File: config.mk
export PLATFORM = asap7
export DESIGN_NAME = updown_modn_counter
export DESIGN_NICKNAME = d
export VERILOG_FILES = /design/src/rtl/updown_modn_counter.sv
export SDC_FILE = /design/constraint.sdc
export NUM_CORES = 1
export LEC_CHECK = 0
export ABC_AREA = 1
export BUFFER_PORTS_ARGS = -buffer_cell BUFx2_ASAP7_75t_R
export CORE_AREA = 2 2 6.1 6.3
export CORNER = BC
export DETAILED_ROUTE_END_ITERATION = 10
export DIE_AREA = 0 0 8.1 8.3
export GPL_ROUTABILITY_DRIVEN = 0
export HOLD_SLACK_MARGIN = 2.0
export SLEW_MARGIN = 15
export SYNTH_ARGS = -nofsm -noshare
export SYNTH_HDL_FRONTEND = slang
export SYNTH_SLANG_ARGS = --single-unit
File: constraint.sdc
# times in ps, capacitances in fF
create_clock -name clk -period 175 [get_ports clk]
set_input_delay 26.25 -clock clk [delete_from_list [all_inputs] [get_ports clk]]
set_output_delay 26.25 -clock clk [all_outputs]
set_load 5 [all_outputs]
File: src/rtl/updown_modn_counter.sv
// updown_modn_counter: mod-MODULUS up/down counter with load, enable, carry in/out, saturate; ports clk R en cin M load d -> Q Qbar cout ld_err
module updown_modn_counter #(
  parameter int MODULUS  = 5,
  parameter int WIDTH    = 4,
  parameter int SATURATE = 0
) (
  input  logic             clk,
  input  logic             R,
  input  logic             en,
  input  logic             cin,
  input  logic             M,
  input  logic             load,
  input  logic [WIDTH-1:0] d,
  output logic [WIDTH-1:0] Q,
  output logic [WIDTH-1:0] Qbar,
  output logic             cout,
  output logic             ld_err
);
  if (MODULUS < 2 || ((MODULUS - 1) >> WIDTH) != 0) begin : g_bad_params
    $error("updown_modn_counter: need MODULUS >= 2 and 2**WIDTH >= MODULUS");
  end
  localparam logic [WIDTH-1:0] MAX = WIDTH'(MODULUS - 1);
  logic [WIDTH-1:0] q_q, q_d, term;
  logic             ld_err_q, ld_err_d, step, at_term, illegal, load_ok;
  always_comb begin
    step     = en & cin;
    term     = M ? MAX : '0;
    at_term  = q_q == term;
    illegal  = q_q > MAX;
    load_ok  = d <= MAX;
    q_d      = load     ? (load_ok ? d : '0) :
               !step    ? q_q :
               illegal  ? '0 :
               at_term  ? ((SATURATE != 0) ? q_q : (M ? '0 : MAX)) :
               M        ? q_q + WIDTH'(1) : q_q - WIDTH'(1);
    ld_err_d = load & ~load_ok;
  end
  always_ff @(posedge clk or negedge R) begin
    if (!R) begin
      q_q      <= '0;
      ld_err_q <= 1'b0;
    end else begin
      q_q      <= q_d;
      ld_err_q <= ld_err_d;
    end
  end
  assign Q      = q_q;
  assign Qbar   = ~q_q;
  assign ld_err = ld_err_q;
  assign cout   = R & step & at_term;
endmodule

* Word-level counts from Yosys, hierarchy flattened
Index checks and enable logic that the tools add are counted.
W data, S select, Z words.
** Operators by class
- $add $sub $neg :: 2
- Order comparisons :: 2
- Eq/ne operators :: 1
- Muxes and demuxes :: 8
- Bitwise gates (word level) :: 6
- Reductions and logical operators :: 1
** Operators by type and width (count)
- $mux W4 :: 6
- $mux W3 :: 2
- $add A4 B1 Y4 const B :: 1
- $and A1 B1 Y1 :: 4
- $eq A4 B3 Y1 :: 1
- $gt A4 B3 Y1 const B :: 1
- $le A4 B3 Y1 const B :: 1
- $not A4 Y4 :: 1
- $sub A4 B1 Y4 const B :: 1
- $reduce_bool A2 Y1 :: 1
- $not A1 Y1 :: 1
** Storage, ports and cells
- Register bits :: 5
- Input port bits :: 10

* Logic depth before layout (Yosys ltp)
Gate-level depths: netlist of the first run.
- Depth after elaboration :: 6
- Depth in mapped cells :: 6

* Least setup slack after synthesis of the first run
No wires, ideal clock.
- Kind :: reg2reg
- Start :: register q_q[0], in the netlist Q[0]
- End :: register q_q[2], in the netlist Q[2]
- Arrival :: 187.0 ps
- Data required time :: 160.0 ps
- Path slack :: -27.0 ps
- Stages on the path, launching flop included :: 7
- Buffers on the path :: 0
- Clock period less this slack :: 202.0 ps
- Cell sequence :: DFFASRHQNx1 > INVx1 > FAx1 > OR2x2 > AND3x1 > OAI21x1 > AOI21x1
** On the way
- Word-level cells in the longest chain between the ends :: 6
- Elaborated cells on any way between the ends :: 9
- Those cells by class :: add/sub: 2; order compare: 1; eq/ne: 1; mux: 5
** RTL lines
- start, declared :: RTL line 23 : logic [WIDTH-1:0] q_q, q_d, term;
- start signal, assigned :: RTL line 43 : q_q <= q_d;
- $sub A4 B1 Y4 or $add A4 B1 Y4 (tied branches) :: RTL line 35 : M ? q_q + WIDTH'(1) : q_q - WIDTH'(1);
- $mux W4 :: RTL line 35
- $mux W4 :: RTL line 34 : at_term ? ((SATURATE != 0) ? q_q : (M ? '0 : MAX)) :
- $mux W4 * :: RTL line 33 : illegal ? '0 :
- $mux W4 * :: RTL line 32 : !step ? q_q :
- $mux W4 * :: RTL line 31 : q_d = load ? (load_ok ? d : '0) :
Every way passes the cells marked *; elsewhere a longest branch is shown, timed or not. The select of a mux whose other input is x is not followed.
A chain may end at the register's enable or synchronous reset.

* Worst setup path after layout of the first run
- Start :: register q_q[2], in the netlist Q[2]
- End :: output port cout
** On the way
- Word-level cells in the longest chain between the ends :: 2
** RTL lines
- $eq A4 B3 Y1 :: RTL line 28 : at_term = q_q == term;
- $and A1 B1 Y1 :: RTL line 50 : assign cout = R & step & at_term;
- end, declared :: RTL line 16 : output logic cout,
Every way passes these cells.

==> flow_metrics.tcl, run 1 <==
set metrics [dict create \
    outcome "complete, no violations" \
    cts_buffers 3 \
    synth_sequential_area_ratio_pct 27.6 \
    netlist.area_leader.share_pct 27.6 \
    gr-total-overflow 0 \
    worstPathArrival_ps 145 \
    placedCellCount 98 \
    grt_usage_pct 2.65 \
    fin_crit_sh_pct 98.0 \
    fin_skew_ps 1.17 \
    synth_seq_cells 4 \
    drt_iter0_markers 0 \
    holdWs_ps 7.87 \
    syn_area_per_cell_sq_um 0.117 \
    yosys.area.top_type "DFFASRHQNx1" \
    yosys_warnings 1 \
    leakage_nw 4.38 \
    clk_latency_ps 25 \
    clock_tree.root_cell "BUFx2" \
    core-area_sq_um 16.2 \
    place_ws_ps 18.4 \
    drc_errors 0 \
    syn_to_final_growth_pct 53.6 \
    final_area_sq_um 8.44 \
    critical_path_class "register to primary output" \
    drive_gt1_share_pct 50.7 \
    cts.sinks 4 \
    cp_max_fo 2 \
    clk_pin_slew_ps 8 \
    wl_per_cell_microns 1.29 \
    cp.required_ps 149 \
    rows 15 \
    fin_setup_tns_ps 0 \
    drt-pass1-iter-count 1 \
    fmax_mhz 5830 \
    ir_drop_mv 3.72 \
    period_minus_slack_ps 172 \
    final_nets 88 \
    ios 20 \
    worst_slack_ps 3.41 \
    startpoint_type "register" \
    io_buffers 17 \
    synthCells 47 \
    ys_types 18 \
    ant_nets 0 \
    grt_pass1_wl_microns 224 \
    hold_path.class "input port to asynchronous set/reset pin" \
    worst_slew_margin_rel_pct 87.0 \
    hpwl_microns 116 \
    finalMaxSlewViolations 0 \
    n_fill_cell 106 \
    syn_area_sq_um 5.50 \
    fin_cells 105 \
    hold_viol_final 0 \
    fp.dieH_microns 8.30 \
    clk_path_buf_depth 2 \
    die_area_sq_um 67.2 \
    worst_pin_slew_ps 41.7 \
    htreeDepth 1 \
    p_per_area_mw_per_mm2 22900 \
    synth.area.top_cells "DFFASRHQNx1 (28%), AOI21x1 (17%), INVx1 (6.4%), NAND2x1 (6.4%), NOR2x2 (5.3%)" \
    drv_cap 0 \
    grt_max_degree 7 \
    wirelength_microns 135 \
    vias 480 \
    placed_area_sq_um 7.84 \
    viasPerCell 4.57 \
    cts_tree "done" \
    grt_pass1_vias 506 \
    fp.dieW_microns 8.10 \
    initial_utilization_pct 34.0 \
    worstSetupEndpointType "primary output" \
    n_antenna_cell 0 \
    setup_violations 0 \
]
-- registers in the layout (all words and copies together), names as in the netlist --
name / count
Q: 3
ld_err: 1
-- synth_stat cells --
master and number:
XNOR2x1 1, NOR2x2 2, TIEHIx1 1, DFFASRHQNx1 4, OAI21x1 2, NOR2x1 2, FAx1 1, AND4x2 1
TIELOx1 1, BUFx2 2, AOI21x1 8, INVx1 8, AND2x2 3, NAND2x1 4, AND3x1 3, INVx3 1
OR2x2 2, AND2x4 1
-- worst max-delay path: stages (launching register included) --
cell         delay, ps
DFFASRHQNx1         46
XNOR2x1             22
NOR2x2               9
AND4x2              25
BUFx4f              16
-- logic make-up (layout without fill, tap and decap cells) --
kind of cell | after synthesis | in the layout | share of synthesized area, %
AO/OA/AOI/OAI | 10 | 10 | 21.2
XOR/XNOR | 1 | 1 | 3.18
adder cells (fa/ha/maj) | 1 | 1 | 3.71
buffers and inverters | 11 | 35 | 10.3
flip-flops | 4 | 4 | 27.6
other | 2 | 6 | 1.59
AND/OR/NAND/NOR | 18 | 18 | 32.4
-- power by group --
group          total [mW]  internal, mW  switching (mW)  leakage [nW]
combinational       0.117        0.0488          0.0680          3.79
clock              0.0368        0.0226          0.0143         0.130
sequential         0.0398        0.0355         0.00427         0.461
total               0.193         0.107          0.0865          4.38
-- metrics by stage --
step / util, % / power (mW)
CTS: 51.4 / 0.192
global route: 52.2 / 0.201
detailed placement: 48.5 / 0.149
global placement: 48.5 / 0.149
floorplan: - / 0.121
finish: 52.2 / 0.193
-- placed cells by master (no fill, tap or decap) --
| cell type | netlist | routed |
|---|---|---|
| XNOR2x1 | 1 | 1 |
| BUFx3 | 0 | 5 |
| AND2x4 | 1 | 1 |
| NOR2x1 | 2 | 2 |
| BUFx4f | 0 | 1 |
| TIELOx1 | 1 | 1 |
| INVx2 | 0 | 2 |
| AOI21x1 | 8 | 8 |
| AND2x2 | 3 | 3 |
| AND4x2 | 1 | 1 |
| NOR2x2 | 2 | 2 |
| AND3x1 | 3 | 3 |
| DFFASRHQNx1 | 4 | 4 |
| TIEHIx1 | 1 | 5 |
| OR2x2 | 2 | 2 |
| INVx3 | 1 | 1 |
| FAx1 | 1 | 1 |
| NAND2x1 | 4 | 4 |
| INVx1 | 8 | 6 |
| OAI21x1 | 2 | 2 |
| BUFx2 | 2 | 20 |
-- what timing repair did --
item                                    in CTS  in global routing
endpoints found under the hold margin        4                  0
setup buffers                                2                  1
gates cloned                                 0                  0
pin swaps                                    2                  2
gates resized for setup                      1                  1
endpoints found under the setup margin       1                  1
hold buffers                                 1                  0
-- layout make-up --
cell class	count	area, sq um	share of cell area (%)
Timing Repair Buffer	23	1.79	21.2
Clock buffer	3	0.219	2.59
Tie cell	6	0.262	3.11
Tap cell	30	0.875	10.4
Sequential cell	4	1.52	18.0
Multi-Input combinational cell	30	3.32	39.4
Inverter	9	0.452	5.35
-- final timing paths --
kind                       cells after the start   end  from  slack (ps)
setup / recovery                               4  cout  Q[2]           3
hold / removal                                 2  Q[2]     R           8
setup reg to reg                               7  Q[2]  Q[1]          12
hold reg to reg                                3  Q[1]  Q[1]          68
max in group asynchronous                      2  Q[1]     R         156
min in group clk                               3  Q[0]  d[0]          17
-- metal layers --
| metal | global-route usage [%] | up-vias | wire length, microns |
|---|---|---|---|
| M2 | 5.09 | 247 | 51 |
| M7 | 0 | - | 0 |
| M4 | 0.960 | 13 | 11 |
| M3 | 4.92 | 31 | 62 |
| M5 | 2.12 | 0 | 10 |
| M1 | - | 189 | - |
| M6 | 0 | 0 | 0 |
Power figures use the tool's default switching activity.
==> run 2, diff against run 1 <==
==> constraint.sdc (replaced) <==
# times in ps, capacitances in fF
create_clock -name clk -period 175 [get_ports clk]
set_input_delay 35 -clock clk [delete_from_list [all_inputs] [get_ports clk]]
set_output_delay 35 -clock clk [all_outputs]
set_load 5 [all_outputs]
==> flow_metrics.tcl, run 2 (synthesis gave the netlist of run 1 again) <==
set metrics [dict create \
    core-area_sq_um 16.2 \
    p_sw_uw 85.2 \
    drive_gt1_share_pct 50.0 \
    placedCellCount 98 \
    vias 446 \
    ff2ff_path_depth 7 \
    ant_nets 0 \
    violations "setup timing" \
    cts_tree "done" \
    drt-pass1-iter-count 2 \
    worstPathArrival_ps 142 \
    p_total_uw 192 \
    final_common_cell "BUFx2" \
    period_minus_slack_ps 177 \
    hold_viol_final 0 \
    ios 20 \
    fp.dieH_microns 8.30 \
    clk_latency_ps 25 \
    worst_pin_slew_ps 41.0 \
    drt_iter0_markers 1 \
    fin_crit_sh_pct 101 \
    hpwl_microns 112 \
    rsz0062_at_grt "true" \
    final_nets 87 \
    r2r-start "Q[1]" \
    largest_reg_flops 3 \
    initial_utilization_pct 34.0 \
    ir_drop_mv 4.00 \
    p_int_uw 106 \
    syn_to_final_growth_pct 52.8 \
    setup_violations 1 \
    drc_errors 0 \
    fp.dieW_microns 8.10 \
    cts_buffers 3 \
    fmax_mhz 5660 \
    cp_max_fo 2 \
    final_cell_mix "BUFx2 (19), AOI21x1 (8), INVx1 (6), TIEHIx1 (5), BUFx3 (5)" \
    cts.sinks 4 \
    ff2ff_setup_slack_ps 13 \
    critical_path_class "register to primary output" \
    pwr-share-seq_pct 20.7 \
    n_fill_cell 107 \
    finalMaxSlewViolations 0 \
    fin_cells 104 \
    die_area_sq_um 67.2 \
    p_per_area_mw_per_mm2 22800 \
    clkPwrFrac_pct 18.8 \
    grt_usage_pct 2.61 \
    hold_path.class "input port to asynchronous set/reset pin" \
    clock_tree.root_cell "BUFx2" \
    n_antenna_cell 0 \
    rows 15 \
    place_ws_ps 10.8 \
    worst_slew_margin_rel_pct 87.2 \
    htreeDepth 1 \
    placed_area_sq_um 7.84 \
    fin_skew_ps 0.922 \
    wirelength_microns 124 \
    grt_pass1_vias 472 \
    leakage_nw 4.40 \
    cp.required_ps 140 \
    power_frac_comb_pct 60.6 \
    final_area_sq_um 8.40 \
    io_buffers 17 \
    wl_per_cell_microns 1.19 \
    clk_path_buf_depth 2 \
    clk_pin_slew_ps 7 \
    worst_slack_ps -1.82 \
    startpoint_type "register" \
    gr-total-overflow 0 \
    reg2reg_to "Q[2]" \
    outcome "finished, violations left" \
    finish.utilization_pct 51.9 \
    grt_max_degree 7 \
    viasPerCell 4.29 \
    grt_pass1_wl_microns 212 \
    drv_cap 0 \
    worstSetupEndpointType "primary output" \
    swShare_pct 44.5 \
]
==> run 2: changes by cell type in the layout (fill, tap and decap cells not counted), sizes merged <==
cell	previous run	this run
BUF	26	25
==> run 2: power by group through the flow <==
stage / logic, mW / registers, mW / clock network, mW
floorplan: 0.0684 / 0.0526 / 0
global placement: 0.107 / 0.0421 / 0
detailed placement: 0.107 / 0.0424 / 0
CTS: 0.118 / 0.0397 / 0.0369
global route: 0.122 / 0.0400 / 0.0388
finish: 0.116 / 0.0396 / 0.0360
==> run 2: metal layers <==
| metal | wire [microns] | global-route usage, % | up-vias |
|---|---|---|---|
| M7 | 0 | 0 | - |
| M6 | 0 | 0 | 0 |
| M5 | 14 | 2.68 | 0 |
| M4 | 11 | 1.08 | 16 |
| M3 | 57 | 5.20 | 24 |
| M2 | 41 | 4.00 | 218 |
| M1 | - | - | 188 |
==> run 2: what timing repair did <==
action | in CTS | in global routing
gates resized for setup | 3 | 0
pin swaps | 2 | 1
setup buffers | 3 | 0
hold buffers | 0 | 0
setup endpoints to repair | 1 | 1
==> run 2: layout make-up <==
cell class                      instances  area, sq um  share of cell area (%)
Tie cell                                6        0.262                    3.13
Clock buffer                            3        0.219                    2.60
Sequential cell                         4         1.52                    18.1
Multi-Input combinational cell         30         3.32                    39.6
Tap cell                               30        0.875                    10.4
Timing Repair Buffer                   22         1.75                    20.8
Inverter                                9        0.452                    5.38
==> run 2: through the flow <==
step / TNS [ps] / hold WS [ps]
final: -1.82 / 5.07
after global routing: -6.19 / 4.53
after CTS: -3.55 / 5.00
after detailed placement: 0 / 36.4
after global placement: 0 / 35.4
after floorplan: -9.94 / 18.1
==> run 2: worst max-delay path by stage <==
stage	start	end	slack, ps	cells after the start
2_1_floorplan	Q[0]	Q[2]	-10	6
3_3_place_gp	Q[1]	cout	12	5
3_5_place_dp	Q[1]	cout	11	5
4_1_cts	Q[2]	cout	-4	4
5_1_grt	Q[2]	cout	-6	4
6_report	Q[2]	cout	-2	4
==> run 2: critical path, stage by stage, from the launching register on <==
cell and delay [ps]:
DFFASRHQNx1 45, XNOR2x1 22, NOR2x2 9, AND4x2 25
BUFx6f 14
==> run 3, diff against run 2 <==
--- a/config.mk
+++ b/config.mk
@@ -7,12 +7,15 @@
 export LEC_CHECK = 0
 export ABC_AREA = 1
 export BUFFER_PORTS_ARGS = -buffer_cell BUFx2_ASAP7_75t_R
-export CORE_AREA = 2 2 6.1 6.3
+export CELL_PAD_IN_SITES_DETAIL_PLACEMENT = 0
+export CELL_PAD_IN_SITES_GLOBAL_PLACEMENT = 1
+export CORE_MARGIN = 2
+export CORE_UTILIZATION = 33
 export CORNER = BC
 export DETAILED_ROUTE_END_ITERATION = 10
-export DIE_AREA = 0 0 8.1 8.3
 export GPL_ROUTABILITY_DRIVEN = 0
 export HOLD_SLACK_MARGIN = 2.0
+export PLACE_DENSITY_LB_ADDON = 0.1
 export SLEW_MARGIN = 15
 export SYNTH_ARGS = -nofsm -noshare
 export SYNTH_HDL_FRONTEND = slang
==> constraint.sdc (replaced) <==
# times in ps, capacitances in fF
create_clock -name clk -period 175 [get_ports clk]
set_input_delay 35 -clock clk [delete_from_list [all_inputs] [get_ports clk]]
set_output_delay 35 -clock clk [all_outputs]
set_load 2 [all_outputs]
==> flow_metrics.tcl, run 3 (synthesis gave the netlist of run 1 again) <==
set metrics [dict create \
    hold_viol_final 0 \
    drt_iter0_markers 0 \
    period_minus_slack_ps 176 \
    fp.dieW_microns 8.08 \
    worst_slew_margin_rel_pct 86.8 \
    ant_nets 0 \
    wl_per_cell_microns 1.33 \
    viasPerCell 4.53 \
    cts_buffers 3 \
    clk_path_buf_depth 2 \
    clk_latency_ps 25 \
    final_nets 86 \
    grt_pass1_vias 475 \
    outcome "finished, violations left" \
    fmax_mhz 5690 \
    worstPathArrival_ps 141 \
    ios 20 \
    fin_setup_tns_ps -0.603 \
    leakage_nw 4.24 \
    violations "setup timing" \
    worstSetupEndpointType "primary output" \
    gr-total-overflow 0 \
    vias 458 \
    wirelength_microns 134 \
    power_frac_comb_pct 56.6 \
    p_per_area_mw_per_mm2 21600 \
    core-area_sq_um 15.1 \
    swShare_pct 41.3 \
    setup_violations 1 \
    cts.sinks 4 \
    cp_max_fo 2 \
    hpwl_microns 120 \
    initial_utilization_pct 36.4 \
    clk_pin_slew_ps 8 \
    drv_cap 0 \
    syn_to_final_growth_pct 49.1 \
    cts_tree "done" \
    fin_crit_sh_pct 100 \
    die_area_sq_um 65.3 \
    ff2ff_setup_slack_ps 10 \
    io_buffers 17 \
    placed_area_sq_um 7.68 \
    pwr-share-seq_pct 22.5 \
    largest_reg_flops 3 \
    ir_drop_mv 3.48 \
    rows 14 \
    drc_errors 0 \
    critical_path_class "register to primary output" \
    n_antenna_cell 0 \
    startpoint_type "register" \
    drt-pass1-iter-count 1 \
    grt_max_degree 7 \
    rsz0062_at_grt "true" \
    htreeDepth 1 \
    p_sw_uw 73.0 \
    drive_gt1_share_pct 47.9 \
    fp.dieH_microns 8.08 \
    cp.required_ps 140 \
    fin_skew_ps 0.903 \
    final_cell_mix "BUFx2 (19), AOI21x1 (8), INVx1 (7), TIEHIx1 (5), BUFx3 (5)" \
    grt_usage_pct 2.68 \
    worst_pin_slew_ps 42.2 \
    clock_tree.root_cell "BUFx2" \
    clkPwrFrac_pct 20.9 \
    final_area_sq_um 8.19 \
    grt_pass1_wl_microns 213 \
    p_int_uw 104 \
    finalMaxSlewViolations 0 \
    final_common_cell "BUFx2" \
    worst_slack_ps -0.603 \
    hold_path.class "input port to asynchronous set/reset pin" \
]
run 3: cell count changes in the layout (fill, tap and decap cells not counted):
cell,before,now
BUFx6f,1,0
INVx1,6,7
INVx4,0,1
INVx3,1,0
INVx2,2,1
run 3: through the flow:
stage | utilization (%) | setup slack, ps | power [mW] | hold slack [ps] | cells
finish | 54.2 | -0.603 | 0.177 | 5.80 | 101
global route | 54.2 | -4.02 | 0.185 | 4.41 | 101
CTS | 54.2 | -0.833 | 0.178 | 5.64 | 101
detailed placement | 50.9 | 6.69 | 0.133 | 36.3 | 95
global placement | 50.9 | 10.1 | 0.133 | 37.0 | 95
floorplan | - | 7.21 | 0.107 | 18.1 | 51
run 3: worst max-delay path, cell delays in order, from the launching register on:
cell and delay, ps:
DFFASRHQNx1 46, XNOR2x1 22, NOR2x2 10, AND4x2 24, BUFx3 14
run 3: final cells by class:
class                           count  area [sq um]
Fill cell                         113          6.91
Multi-Input combinational cell     30          3.32
Timing Repair Buffer               21          1.60
Sequential cell                     4          1.52
Tap cell                           28         0.816
Inverter                            9         0.452
Tie cell                            6         0.262
Clock buffer                        3         0.219
run 3: routing by layer:
metal  part of all wire (%)  track usage [%]  vias up  wire (microns)
M1                        -                -      186               -
M2                       37             4.48      236              50
M3                       47             5.41       23              63
M4                      9.0             2.11       13              12
M5                      5.2             1.13        0               7
M6                        0                0        0               0
M7                        0                0        -               0
run 3: worst paths after layout:
path                        end  cells past startpoint  start
max reg2reg                Q[2]                      7   Q[1]
max in group asynchronous  Q[0]                      1      R
max                        cout                      4   Q[2]
min reg2reg                Q[0]                      3   Q[0]
min in group clk           Q[0]                      3   d[0]
min                        Q[2]                      1      R
run 3: timing repair:
item / in CTS / in global routing
pin swaps: 2 / 0
setup endpoints to repair: 1 / 1
setup buffers: 3 / 0
endpoints found under the hold margin: 0 / 0
gates resized for setup: 1 / 1
cloned: 0 / 0
hold buffers: 0 / 0
run 3: power by group through the flow:
stage               logic [mW]  registers, mW  clock network [mW]
floorplan               0.0606         0.0465                   0
global placement        0.0899         0.0429                   0
detailed placement      0.0901         0.0431                   0
CTS                      0.101         0.0399              0.0367
global route             0.106         0.0403              0.0387
finish                   0.100         0.0398              0.0369
